`src/rtl/fetch_pkg.sv`:
```
// Shared fetch-stage types: FSM states, bubble encoding and the IF/ID payload
// consumed by the decode stage.
package fetch_pkg;

    typedef enum logic [1:0] {
        BOOT  = 2'd0,
        RUN   = 2'd1,
        FAULT = 2'd2
    } fetch_state_t;

    localparam logic [31:0] NOP_INSTR = 32'h0000_0013;

    typedef struct packed {
        logic [31:0] instr;
        logic [31:0] pc;
        logic [31:0] pc_plus4;
        logic        valid;
    } if_id_t;

endpackage

```
`src/rtl/fetch_stage_if.sv`:
```
// Fetch-stage bus: hazard/redirect controls in, instruction-memory port and
// IF/ID contents out. master is the fetch stage, slave is its environment.
interface fetch_stage_if;

    logic        stall;
    logic        redirect;
    logic [31:0] redirect_pc;
    logic [31:0] imem_addr;
    logic [31:0] imem_instr;
    logic [31:0] instr_d;
    logic [31:0] pc_d;
    logic [31:0] pc_plus4_d;
    logic        valid_d;
    logic        fetch_fault;

    modport master (
        input  stall, redirect, redirect_pc, imem_instr,
        output imem_addr, instr_d, pc_d, pc_plus4_d, valid_d, fetch_fault
    );

    modport slave (
        output stall, redirect, redirect_pc, imem_instr,
        input  imem_addr, instr_d, pc_d, pc_plus4_d, valid_d, fetch_fault
    );

endinterface

```
`src/rtl/fetch_stage_if_id_reg.sv`:
```
// IF/ID pipeline register: loads on enable, flush forces a bubble and wins
// over enable; reset also leaves a bubble.
module if_id_reg
    import fetch_pkg::*;
#(
    parameter logic [31:0] BUBBLE_INSTR = 32'h0000_0013
) (
    input  logic   clk,
    input  logic   rst,
    input  logic   en_i,
    input  logic   flush_i,
    input  if_id_t d_i,
    output if_id_t q_o
);

    if_id_t bubble_s;
    if_id_t data_q;

    assign bubble_s = '{instr: BUBBLE_INSTR, pc: 32'd0, pc_plus4: 32'd0, valid: 1'b0};

    // Pipeline register with flush priority over enable
    always_ff @(posedge clk) begin
        if (rst) begin
            data_q <= bubble_s;
        end else if (flush_i) begin
            data_q <= bubble_s;
        end else if (en_i) begin
            data_q <= d_i;
        end else begin
            data_q <= data_q;
        end
    end

    assign q_o = data_q;

endmodule

```
`src/rtl/fetch_stage.sv`:
```
// RV32I fetch stage: program counter, next-PC selection, fetch-fault trap and
// BOOT/RUN/FAULT control feeding the IF/ID register.
module fetch_stage
    import fetch_pkg::*;
#(
    parameter logic [31:0] RESET_PC   = 32'h0000_0000,
    parameter int          IMEM_BYTES = 256,
    parameter logic [31:0] NOP_INSTR  = fetch_pkg::NOP_INSTR
) (
    input logic           clk,
    input logic           rst,
    fetch_stage_if.master bus
);

    // Highest word-aligned address still fully inside instruction memory.
    localparam logic [31:0] LAST_PC = 32'(IMEM_BYTES - 4);

    fetch_state_t state_q, state_d;
    logic [31:0]  pc_q, next_pc_d;
    logic         fault_q, fault_d;
    logic [31:0]  pc_plus4_s;
    logic         bad_pc_s;
    logic         ifid_en_s;
    logic         ifid_flush_s;
    if_id_t       ifid_in_s;
    if_id_t       ifid_out_s;

    assign pc_plus4_s = pc_q + 32'd4;
    assign bad_pc_s   = (pc_q[1:0] != 2'b00) || (pc_q > LAST_PC);

    // Next-state, next-PC and IF/ID control
    always_comb begin
        state_d      = state_q;
        next_pc_d    = pc_q;
        fault_d      = fault_q;
        ifid_en_s    = 1'b0;
        ifid_flush_s = 1'b0;
        case (state_q)
            BOOT: begin
                state_d      = RUN;
                ifid_flush_s = 1'b1;
                if (bus.redirect) begin
                    next_pc_d = bus.redirect_pc;
                end else begin
                    next_pc_d = pc_q;
                end
            end
            RUN: begin
                // A same-cycle redirect replaces the faulting PC before it traps.
                if (bus.redirect) begin
                    next_pc_d    = bus.redirect_pc;
                    ifid_flush_s = 1'b1;
                end else if (bad_pc_s) begin
                    state_d      = FAULT;
                    fault_d      = 1'b1;
                    ifid_flush_s = 1'b1;
                end else if (bus.stall) begin
                    next_pc_d = pc_q;
                end else begin
                    next_pc_d = pc_plus4_s;
                    ifid_en_s = 1'b1;
                end
            end
            FAULT: begin
                ifid_flush_s = 1'b1;
            end
            default: begin
                state_d      = BOOT;
                ifid_flush_s = 1'b1;
            end
        endcase
    end

    // PC, fault flag and FSM state registers
    always_ff @(posedge clk) begin
        if (rst) begin
            state_q <= BOOT;
            pc_q    <= RESET_PC;
            fault_q <= 1'b0;
        end else begin
            state_q <= state_d;
            pc_q    <= next_pc_d;
            fault_q <= fault_d;
        end
    end

    assign ifid_in_s = '{instr: bus.imem_instr, pc: pc_q, pc_plus4: pc_plus4_s, valid: 1'b1};

    if_id_reg #(
        .BUBBLE_INSTR(NOP_INSTR)
    ) u_if_id_reg (
        .clk    (clk),
        .rst    (rst),
        .en_i   (ifid_en_s),
        .flush_i(ifid_flush_s),
        .d_i    (ifid_in_s),
        .q_o    (ifid_out_s)
    );

    assign bus.imem_addr   = pc_q;
    assign bus.instr_d     = ifid_out_s.instr;
    assign bus.pc_d        = ifid_out_s.pc;
    assign bus.pc_plus4_d  = ifid_out_s.pc_plus4;
    assign bus.valid_d     = ifid_out_s.valid;
    assign bus.fetch_fault = fault_q;

endmodule

```
`src/flat_wrapper.sv`:
```
// flat-port wrapper written by rule: the top's interface ports become plain ports
module fetch_stage_flat import fetch_pkg::*;
#(
    parameter logic [31:0] RESET_PC   = 32'h0000_0000,
    parameter int          IMEM_BYTES = 256,
    parameter logic [31:0] NOP_INSTR  = fetch_pkg::NOP_INSTR
)
  (clk, rst, bus_stall, bus_redirect, bus_redirect_pc, bus_imem_instr, bus_imem_addr, bus_instr_d, bus_pc_d, bus_pc_plus4_d, bus_valid_d, bus_fetch_fault);
  fetch_stage_if bus_i ();
  input logic clk;
  input logic rst;
  input wire logic [$bits(bus_i.stall)-1:0] bus_stall;
  input wire logic [$bits(bus_i.redirect)-1:0] bus_redirect;
  input wire logic [$bits(bus_i.redirect_pc)-1:0] bus_redirect_pc;
  input wire logic [$bits(bus_i.imem_instr)-1:0] bus_imem_instr;
  output wire logic [$bits(bus_i.imem_addr)-1:0] bus_imem_addr;
  output wire logic [$bits(bus_i.instr_d)-1:0] bus_instr_d;
  output wire logic [$bits(bus_i.pc_d)-1:0] bus_pc_d;
  output wire logic [$bits(bus_i.pc_plus4_d)-1:0] bus_pc_plus4_d;
  output wire logic [$bits(bus_i.valid_d)-1:0] bus_valid_d;
  output wire logic [$bits(bus_i.fetch_fault)-1:0] bus_fetch_fault;
  assign bus_i.stall = bus_stall;
  assign bus_i.redirect = bus_redirect;
  assign bus_i.redirect_pc = bus_redirect_pc;
  assign bus_i.imem_instr = bus_imem_instr;
  assign bus_imem_addr = bus_i.imem_addr;
  assign bus_instr_d = bus_i.instr_d;
  assign bus_pc_d = bus_i.pc_d;
  assign bus_pc_plus4_d = bus_i.pc_plus4_d;
  assign bus_valid_d = bus_i.valid_d;
  assign bus_fetch_fault = bus_i.fetch_fault;
  fetch_stage #(.RESET_PC(RESET_PC), .IMEM_BYTES(IMEM_BYTES), .NOP_INSTR(NOP_INSTR)) u_core (.clk(clk), .rst(rst), .bus(bus_i));
endmodule
```
`config.mk`:
```
export PLATFORM = asap7
export DESIGN_NAME = fetch_stage_flat
export DESIGN_NICKNAME = d
export VERILOG_FILES = /design/src/rtl/fetch_pkg.sv /design/src/rtl/fetch_stage_if.sv /design/src/rtl/fetch_stage_if_id_reg.sv /design/src/rtl/fetch_stage.sv /design/src/flat_wrapper.sv
export SDC_FILE = /design/constraint.sdc
export NUM_CORES = 1
export LEC_CHECK = 0
export ABC_AREA = 1
export ABC_CLOCK_PERIOD_IN_PS = 280
export BUFFER_PORTS_ARGS = -buffer_cell BUFx2_ASAP7_75t_R
export CAP_MARGIN = 40
export CORE_ASPECT_RATIO = 1.1
export CORE_UTILIZATION = 49
export CORNER = TC
export CTS_CLUSTER_DIAMETER = 50
export DETAILED_ROUTE_END_ITERATION = 8
export PLACE_DENSITY = 0.78
export RECOVER_POWER = 100
export SYNTH_ARGS = -nofsm -noshare
export SYNTH_HDL_FRONTEND = slang
export SYNTH_SLANG_ARGS = --single-unit
```
`constraint.sdc`:
```
# times in ps, capacitances in fF
create_clock -name clk -period 280 [get_ports clk]
set_clock_uncertainty 10 [all_clocks]
set_input_delay 0 -clock clk [delete_from_list [all_inputs] [get_ports clk]]
set_output_delay 0 -clock clk [all_outputs]
set_load 0.5 [all_outputs]
```
Word level (Yosys, flattened, before mapping)
Index checks and enable logic that the tools add are counted.
Widths: inputs -> output; s select.

cells by class
  add/subtract/negate cells = 1
  $lt $le $gt $ge = 1
  equality and inequality tests = 7
  muxes and demuxes = 15
  bitwise operators = 2
  reduce and logical (&&, ||, !) cells = 8

operators with widths
  operator               number
  $mux 32                4
  $pmux 32 s2            1
  $add 32x3->32 const B  1
  $gt 32x8->1 const B    1
  $mux 1                 7
  $ne 3x3->1 const B     2
  $pmux 2 s3             1
  $reduce_and 3->1       2
  $mux 2                 2
  $ne 2x2->1 const B     2
  $reduce_and 4->1       1
  $reduce_bool 2->1      2
  $eq 2x1->1 const B     1
  $eq 2x2->1 const B     1
  $logic_not 2->1        1
  $ne 2x1->1 const B     1
  $not 1->1              2
  $reduce_or 2->1        1
  $logic_or 1x1->1       1

storage, ports and cells
  flip-flop bits (word level) = 132

Logic depth before layout (Yosys ltp)
Gate-level depths: netlist (run 1).

  depth in word-level cells = 6
  gate-level depth with buffers = 10

Cells and area by module
Synthesis (run 1) repeated with hierarchy kept, for this count alone.

unflattened totals
  cell total of the unflattened synthesis = 886
  area total of the unflattened synthesis = 107.950 µm²

by module, submodules not included
  module       times used  cells an instance  area an instance (µm²)
  if_id_reg    1           519                65.041
  fetch_stage  1           367                42.909

Worst setup path after synthesis (run 1)
No wires, ideal clock.

  path kind = register -> register
  start point = register u_core.pc_q[15] (netlist: u_core.bus.imem_addr[15])
  end point = register u_core.u_if_id_reg.data_q (netlist bit u_core.u_if_id_reg.q_o[67])
  setup time = 20.4 ps
  arrival time = 274.0 ps
  data required time = 249.6 ps
  path slack = -24.4 ps
  cell stages (with the launch flop) = 10
  buffers on the path = 1
  period minus slack after synthesis = 304.4 ps
  cells stage by stage = DFFHQNx1 -> NAND2x1 -> NOR2x1 -> AND2x2 -> NAND2x2 -> NOR3x2 -> NAND3x2 -> BUFx2 -> NOR2x1 -> NOR2x1

on the way
  cells in the longest elaborated chain, start to end = 6
  elaborated cells on any way between the ends = 9

ends and longest elaborated chain
  item                              line                         source
  from (decl)                       fetch_stage.sv:19            logic [31:0] pc_q, next_pc_d;
  from (signal assigned)            fetch_stage.sv:82            pc_q <= next_pc_d;
  $gt 32x8->1 *                     fetch_stage.sv:29            assign bad_pc_s = (pc_q[1:0] != 2'b00) || (pc_q > LAST_PC);
  $logic_or 1x1->1 *                fetch_stage.sv:29
  $mux 1                            fetch_stage.sv:53            end else if (bad_pc_s) begin
  $mux 1                            fetch_stage.sv:50            if (bus.redirect) begin
  $mux 1                            fetch_stage.sv:38            case (state_q)
  $reduce_or 2->1 (no source line)  n/a
  to (signal assigned)              fetch_stage_if_id_reg.sv:26  data_q <= bubble_s;
  to (signal assigned)              fetch_stage_if_id_reg.sv:28  data_q <= d_i;
  to (signal assigned)              fetch_stage_if_id_reg.sv:30  data_q <= data_q;
  to (decl)                         fetch_stage_if_id_reg.sv:17  if_id_t data_q;

Mark *: on every way between the ends. The rest lies on a longest branch, timed or not.
A chain may end at the register's enable or synchronous reset.

Worst setup path in the final report (run 1)
  start point = register u_core.pc_q[18] (netlist: u_core.bus.imem_addr[18])
  end point = register u_core.u_if_id_reg.data_q (netlist bit u_core.u_if_id_reg.q_o[73])

The elaborated chain is that of the path after synthesis.

==> results of run 1 <==
power by group:
part / internal, µW / switching [µW] / leakage, µW
Combinational: 147 / 118 / 0.110
Clock: 319 / 254 / 0.00737
Sequential: 568 / 9.38 / 0.0287
metal layers:
| layer | vias to the layer above | GRT usage, % |
|---|---|---|
| M1 | 3296 | - |
| M2 | 4362 | 21.70 |
| M3 | 519 | 23.99 |
| M4 | 123 | 3.911 |
| M5 | 2 | 3.490 |
| M6 | 2 | 0 |
| M7 | - | 0 |
path summary, 6_finish.rpt:
check,from,end,slack [ps]
max,u_core.bus.imem_addr[18]$_SDFFE_PP0P_,u_core.u_if_id_reg.q_o[73]$_SDFFE_PP0P_,-24
min,bus_redirect_pc[6],u_core.bus.imem_addr[6]$_SDFFE_PP0P_,3
max reg2reg,u_core.bus.imem_addr[18]$_SDFFE_PP0P_,u_core.u_if_id_reg.q_o[73]$_SDFFE_PP0P_,-24
min reg2reg,u_core.u_if_id_reg.q_o[35]$_SDFFE_PP0P_,u_core.u_if_id_reg.q_o[35]$_SDFFE_PP0P_,45
critical path, delay by kind of cell, from the launching register on:
family | cells | cell delay, ps
buffers and inverters | 2 | 50
flip-flops | 1 | 58
AND/OR/NAND/NOR | 8 | 162
through the flow:
step | TNS (ps) | power [µW] | setup slack (ps)
after detailed placement | -846.3 | 767.3 | -12.35
after floorplan | -1981 | 705.9 | -24.37
after global routing | -2740 | 1446 | -31.65
after CTS | -738.2 | 1381 | -10.50
after global placement | -529.3 | 766.5 | -8.281
final | -1751 | 1416 | -23.53
synth_stat cells (all sizes together):
| cell | n |
|---|---|
| AND4 | 4 |
| NAND2 | 52 |
| BUF | 40 |
| AO21 | 13 |
| NAND3 | 6 |
| INV | 158 |
| AND3 | 59 |
| OA21 | 24 |
| OR4 | 1 |
| AOI21 | 15 |
| OA211 | 1 |
| DFFHQN | 130 |
| NOR3 | 6 |
| OAI21 | 69 |
| OR3 | 2 |
| AND2 | 8 |
| NOR2 | 129 |
| XOR2 | 6 |
what timing repair did:
item                                   in CTS  in global routing
endpoints found under the hold margin      80                 43
gates resized for setup                    14                 41
setup endpoints to repair                 107                125
cloned                                      4                  8
hold buffers                              218                 77
setup buffers                               2                 13
pin swaps                                  38                 25
layout make-up:
cell class                 instances  area, µm²
timing repair buffer             576      47.20
multi-input combinational        395      44.06
sequential                       130      37.91
fill                             709      37.21
inverter                         158      6.969
clock buffer                      20      3.995
tap                              104      3.033
clock inverter                    12      1.589
sequential cells by signal (all words and copies together) (netlist names):
register / count
u_core.bus.fetch_fault: 1
u_core.bus.imem_addr: 32
u_core.state_q: 2
u_core.u_if_id_reg.q_o: 95
logic make-up (layout without fill, tap and decap cells):
group,count (synthesis),in the layout,share of synthesized area (%)
simple gates,267,267,30.81
compound gates,122,122,14.79
buf+inv,198,766,11.81
flops,130,130,41.53
xor+xnor,6,6,1.054
==> impl_metrics.prom, run 1 <==
# TYPE chip_impl_metric gauge
chip_impl_metric{name="leakage",unit="µW"} 0.1457
chip_impl_metric{name="coreArea",unit="µm²"} 182.0
chip_impl_metric{name="post_synth_instance_area",unit="µm²"} 91.27
chip_impl_metric{name="period_needed",unit="ps"} 303.5
chip_impl_metric{name="final_critical_path_setup_slack",unit="ps"} -23.53
chip_impl_metric{name="drv_cap",unit=""} 0
chip_impl_metric{name="detailedRoute.firstPassIterationCount",unit=""} 6
chip_impl_metric{name="die_span_in_y",unit="µm"} 16.31
chip_impl_metric{name="clock.fmax",unit="MHz"} 3295
chip_impl_info{name="hold_path_class",value="in -> reg"} 1
chip_impl_info{name="mostFrequentLayoutCells",value="BUFx2 (494), INVx1 (154), DFFHQNx1 (130)"} 1
chip_impl_metric{name="rows",unit=""} 52
chip_impl_metric{name="fp.dieArea",unit="µm²"} 244.9
chip_impl_metric{name="finalNonFillerCells",unit=""} 1395
chip_impl_info{name="top_signal_layer_used",value="M7"} 1
chip_impl_metric{name="worst_slew_slack_as_a_fraction_of_its_limit",unit="%"} 53.08
chip_impl_info{name="status",value="complete, but fails checks"} 1
chip_impl_metric{name="first_global_vias",unit=""} 7495
chip_impl_metric{name="port_buffers",unit=""} 197
chip_impl_metric{name="cts-root-to-sink-buffers",unit=""} 2
chip_impl_metric{name="clk_latency",unit="ps"} 84
chip_impl_info{name="failed_checks",value="negative setup slack"} 1
chip_impl_info{name="cts_tree",value="built"} 1
chip_impl_metric{name="initial_core_util",unit="%"} 50.16
chip_impl_metric{name="remaining_overflow_grt",unit=""} 0
chip_impl_metric{name="synth_cell_type_count",unit=""} 27
chip_impl_metric{name="ys_ff_latch",unit=""} 130
chip_impl_info{name="synth_largest_area_cell",value="DFFHQNx1"} 1
chip_impl_metric{name="reg2reg_depth",unit=""} 10
chip_impl_metric{name="placement.cell_area",unit="µm²"} 111.7
chip_impl_metric{name="grt_max_degree",unit=""} 49
chip_impl_metric{name="drt-vias-per-instance",unit=""} 5.953
chip_impl_metric{name="routed-wl-m4",unit="µm"} 235
chip_impl_metric{name="synth.yosys.seq_area_share",unit="%"} 41.53
chip_impl_metric{name="synth_top_area_share",unit="%"} 41.53
chip_impl_metric{name="final_net_count",unit=""} 1346
chip_impl_metric{name="worst_hold_path_cell_count",unit=""} 7
chip_impl_metric{name="first_iteration_detailed_routing_drc_count",unit=""} 191
chip_impl_metric{name="power_per_cell_area",unit="nW/µm²"} 9781
chip_impl_info{name="root_buffer_selected_by_cts",value="BUFx4"} 1
chip_impl_metric{name="detailed_route_wire_length_per_cell",unit="µm"} 1.875
chip_impl_metric{name="post_synth_inst_count",unit=""} 723
chip_impl_metric{name="syn_to_final_growth",unit="%"} 58.59
chip_impl_metric{name="layout.core_utilization",unit="%"} 79.55
chip_impl_metric{name="routed_wirelength",unit="µm"} 2616
chip_impl_info{name="final_common_cell",value="BUFx2"} 1
chip_impl_metric{name="detail_route.drc_violations",unit=""} 0
chip_impl_metric{name="timing.final.crit_share",unit="%"} 108.4
chip_impl_metric{name="via_count",unit=""} 8304
chip_impl_info{name="setup.worst_path.class",value="reg -> reg"} 1
chip_impl_metric{name="placed_cells",unit=""} 1043
chip_impl_metric{name="routed-wl-m3",unit="µm"} 1455
chip_impl_info{name="worstPathCellList",value="NAND2x1 > NOR2x1 > AND2x2 > NAND2x2 > NOR3x2 > NAND3x2 > BUFx6f > BUFx24 > NOR2x1 > NOR2x1"} 1
chip_impl_metric{name="tritoncts.num_buffers",unit=""} 17
chip_impl_metric{name="timing.final.hold_violations",unit=""} 0
chip_impl_metric{name="setup_viol_count_final",unit=""} 124
chip_impl_metric{name="tot_gr_track_use",unit="%"} 10.95
chip_impl_metric{name="synth_fp_nets",unit=""} 791
chip_impl_metric{name="detailed_place_hpwl",unit="µm"} 1420
chip_impl_metric{name="worst_path_largest_cell_delay",unit="ps"} 58
chip_impl_metric{name="worstMarginPinSlew",unit="ps"} 150.1
chip_impl_metric{name="timing.final.max_slew_violations",unit=""} 0
chip_impl_metric{name="required",unit="ps"} 338
chip_impl_metric{name="syn_area_per_cell",unit="µm²"} 0.1262
chip_impl_metric{name="final_antenna_net_count",unit=""} 0
chip_impl_metric{name="insertedDiodeCount",unit=""} 0
chip_impl_metric{name="clkSlewWorstSetupHoldPaths",unit="ps"} 16
chip_impl_metric{name="arrival",unit="ps"} 361
chip_impl_metric{name="clock-sinks",unit=""} 130
chip_impl_info{name="start_kind",value="register"} 1
chip_impl_metric{name="final.hold.worst_slack",unit="ps"} 2.868
chip_impl_metric{name="htreeDepth",unit=""} 4
chip_impl_metric{name="share_of_post_route_cells_with_drive_strength_above_1",unit="%"} 54.84
chip_impl_metric{name="post_route_cell_area",unit="µm²"} 144.8
chip_impl_info{name="cp_slowest_cell",value="DFFHQNx1"} 1
chip_impl_metric{name="boundaryPins",unit=""} 198
chip_impl_metric{name="die_width",unit="µm"} 15.01
chip_impl_info{name="timing.critical_path.to_type",value="register"} 1
chip_impl_metric{name="m2_length",unit="µm"} 815
chip_impl_metric{name="grt_first_pass_wirelength",unit="µm"} 3459
chip_impl_metric{name="critical_path_peak_fanout",unit=""} 12
chip_impl_info{name="dominant_cells_by_area_after_synthesis",value="DFFHQNx1 (42%), NOR2x1 (12%), OAI21x1 (8.8%), INVx1 (7.5%), AND3x4 (6.7%)"} 1
chip_impl_info{name="setup_repair_after_global_routing_missed_its_margin",value="yes"} 1
chip_impl_metric{name="ir_drop",unit="µV"} 5523
chip_impl_metric{name="yosysWarnings",unit=""} 1
chip_impl_info{name="cp_common_cell",value="NOR2x1"} 1
chip_impl_metric{name="finalWeightedCongestion",unit=""} 0.5398
Power figures use the tool's default switching activity.
==> run 2, diff against run 1 <==
--- a/config.mk
+++ b/config.mk
@@ -6,7 +6,7 @@
 export NUM_CORES = 1
 export LEC_CHECK = 0
 export ABC_AREA = 1
-export ABC_CLOCK_PERIOD_IN_PS = 280
+export ABC_CLOCK_PERIOD_IN_PS = 278
 export BUFFER_PORTS_ARGS = -buffer_cell BUFx2_ASAP7_75t_R
 export CAP_MARGIN = 40
 export CORE_ASPECT_RATIO = 1.1
==> constraint.sdc (replaced) <==
# times in ps, capacitances in fF
create_clock -name clk -period 278 [get_ports clk]
set_clock_uncertainty 10 [all_clocks]
set_input_delay 0 -clock clk [delete_from_list [all_inputs] [get_ports clk]]
set_output_delay 0 -clock clk [all_outputs]
set_load 0.5 [all_outputs]
==> run 2 against run 1 <==
Net effect: the flow still finishes with violations (negative setup slack); maximum frequency up 0.96%; sequential cell count is the same; power up 2.0%; non-clock buffer count is 5 lower; die area stayed put; wire length up 3.0%; first-iteration DRC count fell by 16%; cell area rose by 0.28%; register-to-register slack hardly changed; highest routed layer is now M5; cell count down 0.36%; sequential share of layout area fell by 0.074 points.
==> impl_metrics.prom, run 2 (synthesized netlist as in run 1, its figures left out) <==
# TYPE chip_impl_metric gauge
chip_impl_info{name="status",value="complete, but fails checks"} 1
chip_impl_info{name="failed_checks",value="negative setup slack"} 1
chip_impl_metric{name="reg2reg_depth",unit=""} 10
chip_impl_metric{name="worst_hold_path_cell_count",unit=""} 8
chip_impl_info{name="setup_repair_after_global_routing_missed_its_margin",value="yes"} 1
chip_impl_metric{name="drt-vias-per-instance",unit=""} 5.996
chip_impl_metric{name="grt_first_pass_wirelength",unit="µm"} 3612
chip_impl_metric{name="tot_gr_track_use",unit="%"} 11.58
chip_impl_metric{name="first_iteration_detailed_routing_drc_count",unit=""} 161
chip_impl_metric{name="worst_path_largest_cell_delay",unit="ps"} 58
chip_impl_metric{name="timing.final.crit_share",unit="%"} 108.1
chip_impl_metric{name="final_antenna_net_count",unit=""} 0
chip_impl_metric{name="die_width",unit="µm"} 15.01
chip_impl_metric{name="period_needed",unit="ps"} 300.6
chip_impl_metric{name="grt_max_degree",unit=""} 35
chip_impl_metric{name="first_global_vias",unit=""} 7665
chip_impl_info{name="hold-path-endpoint",value="u_core.bus.imem_addr[8]$_SDFFE_PP0P_"} 1
chip_impl_metric{name="clk_latency",unit="ps"} 86
chip_impl_info{name="final_common_cell",value="BUFx2"} 1
chip_impl_metric{name="arrival",unit="ps"} 360
chip_impl_info{name="start_kind",value="register"} 1
chip_impl_info{name="hold_path_class",value="in -> reg"} 1
chip_impl_info{name="hold_path_startpoint",value="bus_redirect_pc[8]"} 1
chip_impl_info{name="root_buffer_selected_by_cts",value="BUFx4"} 1
chip_impl_metric{name="finalWeightedCongestion",unit=""} 0.5434
chip_impl_metric{name="share_of_post_route_cells_with_drive_strength_above_1",unit="%"} 55.60
chip_impl_metric{name="worst_slew_slack_as_a_fraction_of_its_limit",unit="%"} 53.14
chip_impl_metric{name="ir_drop",unit="µV"} 4222
chip_impl_metric{name="setup_viol_count_final",unit=""} 124
chip_impl_metric{name="syn_to_final_growth",unit="%"} 59.04
chip_impl_metric{name="coreArea",unit="µm²"} 182.0
chip_impl_metric{name="rows",unit=""} 52
chip_impl_metric{name="timing.final.max_slew_violations",unit=""} 0
chip_impl_metric{name="largest_reg_flops",unit=""} 95
chip_impl_metric{name="detailed_place_hpwl",unit="µm"} 1422
chip_impl_metric{name="clkSlewWorstSetupHoldPaths",unit="ps"} 17
chip_impl_metric{name="worstMarginPinSlew",unit="ps"} 149.9
chip_impl_info{name="r2r_startpoint",value="u_core.bus.imem_addr[12]$_SDFFE_PP0P_"} 1
chip_impl_metric{name="critical_path_peak_fanout",unit=""} 12
chip_impl_metric{name="cts-root-to-sink-buffers",unit=""} 2
chip_impl_metric{name="total_power_draw",unit="µW"} 1444
chip_impl_metric{name="fp.dieArea",unit="µm²"} 244.9
chip_impl_metric{name="timing.final.hold_violations",unit=""} 0
chip_impl_metric{name="initial_core_util",unit="%"} 50.16
chip_impl_metric{name="power_per_cell_area",unit="nW/µm²"} 9945
chip_impl_metric{name="clock-sinks",unit=""} 130
chip_impl_metric{name="detail_route.drc_violations",unit=""} 0
chip_impl_metric{name="required",unit="ps"} 337
chip_impl_metric{name="remaining_overflow_grt",unit=""} 0
chip_impl_metric{name="leakage",unit="µW"} 0.1480
chip_impl_metric{name="layout.core_utilization",unit="%"} 79.78
chip_impl_metric{name="detailedRoute.firstPassIterationCount",unit=""} 4
chip_impl_metric{name="finalNonFillerCells",unit=""} 1390
chip_impl_metric{name="routed_wirelength",unit="µm"} 2695
chip_impl_metric{name="final_net_count",unit=""} 1341
chip_impl_metric{name="clock.fmax",unit="MHz"} 3326
chip_impl_info{name="worstPathCellList",value="NAND2x1 > NOR2x1 > AND2x2 > NAND2x2 > NOR3x2 > NAND3x2 > BUFx3 > BUFx6f > BUFx12f > AND3x4"} 1
chip_impl_metric{name="final_critical_path_setup_slack",unit="ps"} -22.65
chip_impl_metric{name="port_buffers",unit=""} 197
chip_impl_metric{name="via_count",unit=""} 8334
chip_impl_metric{name="htreeDepth",unit=""} 4
chip_impl_metric{name="reg2reg_setup_slack",unit="ps"} -23
chip_impl_info{name="setup.worst_path.class",value="reg -> reg"} 1
chip_impl_info{name="mostFrequentLayoutCells",value="BUFx2 (503), INVx1 (154), DFFHQNx1 (130)"} 1
chip_impl_metric{name="boundaryPins",unit=""} 198
chip_impl_info{name="timing.critical_path.to_type",value="register"} 1
chip_impl_metric{name="die_span_in_y",unit="µm"} 16.31
chip_impl_metric{name="insertedDiodeCount",unit=""} 0
chip_impl_metric{name="placed_cells",unit=""} 1044
chip_impl_info{name="cp_slowest_cell",value="DFFHQNx1"} 1
chip_impl_metric{name="detailed_route_wire_length_per_cell",unit="µm"} 1.939
chip_impl_info{name="crit-reg2reg-capture",value="u_core.u_if_id_reg.q_o[26]$_SDFFE_PP0P_"} 1
chip_impl_metric{name="drv_cap",unit=""} 0
chip_impl_metric{name="tritoncts.num_buffers",unit=""} 17
chip_impl_metric{name="final.hold.worst_slack",unit="ps"} 1.783
chip_impl_info{name="cts_tree",value="built"} 1
run 2: power by group:
part           leakage [µW]  internal [µW]  switching, µW
clock               0.00782            360            244
combinational         0.111            141            116
sequential           0.0287            572           9.17
run 2: worst max-delay path, delay by kind of cell, from the launching register on:
family        cells  cell delay, ps
buf+inv           3              59
flops             1              58
simple gates      7             150
run 2: worst max path at each step:
stage,endpoint,cells past startpoint,from,slack [ps]
after floorplan,u_core.u_if_id_reg.q_o[67]$_SDFFE_PP0P_,9,u_core.bus.imem_addr[15]$_SDFFE_PP0P_,-26
after global placement,u_core.u_if_id_reg.q_o[20]$_SDFFE_PP0P_,7,u_core.bus.imem_addr[28]$_SDFFE_PP0P_,-12
after detailed placement,u_core.u_if_id_reg.q_o[45]$_SDFFE_PP0P_,7,u_core.bus.imem_addr[28]$_SDFFE_PP0P_,-14
after CTS,u_core.u_if_id_reg.q_o[45]$_SDFFE_PP0P_,8,u_core.bus.imem_addr[29]$_SDFFE_PP0P_,-14
after global routing,u_core.u_if_id_reg.q_o[49]$_SDFFE_PP0P_,9,u_core.bus.imem_addr[12]$_SDFFE_PP0P_,-30
final,u_core.u_if_id_reg.q_o[26]$_SDFFE_PP0P_,10,u_core.bus.imem_addr[12]$_SDFFE_PP0P_,-23
run 2: final cells by class:
class | instances | area [µm²]
Tap cell | 104 | 3.033
Inverter | 158 | 6.969
Timing Repair Buffer | 571 | 46.86
Multi-Input combinational cell | 395 | 44.76
Fill cell | 757 | 36.80
Sequential cell | 130 | 37.91
Clock buffer | 24 | 4.680
Clock inverter | 8 | 0.9477
run 2: metrics by stage:
stage	TNS [ps]	setup slack (ps)	area [µm²]
floorplan	-2161	-26.37	91.55
global placement	-772.2	-11.66	111.7
detailed placement	-1043	-13.73	111.7
CTS	-1082	-14.02	136.5
global route	-2900	-30.36	145.2
finish	-1857	-22.65	145.2
run 2: layer usage:
| metal | part of all wire (%) | track usage, % | vias to the layer above | routed length (µm) |
|---|---|---|---|---|
| M1 | - | - | 3285 | - |
| M2 | 31 | 21.87 | 4307 | 823 |
| M3 | 55 | 26.67 | 603 | 1473 |
| M4 | 9.9 | 3.847 | 139 | 268 |
| M5 | 4.8 | 3.440 | 0 | 129 |
| M6 | 0 | 0 | 0 | 0 |
| M7 | 0 | 0 | - | 0 |
run 2: timing repair:
action	4_1_cts	5_1_grt
pin swaps	6	34
setup buffers	5	5
hold endpoints to repair	81	40
endpoints found under the setup margin	117	125
hold buffers	221	68
resized for setup	23	45
gates cloned	8	7
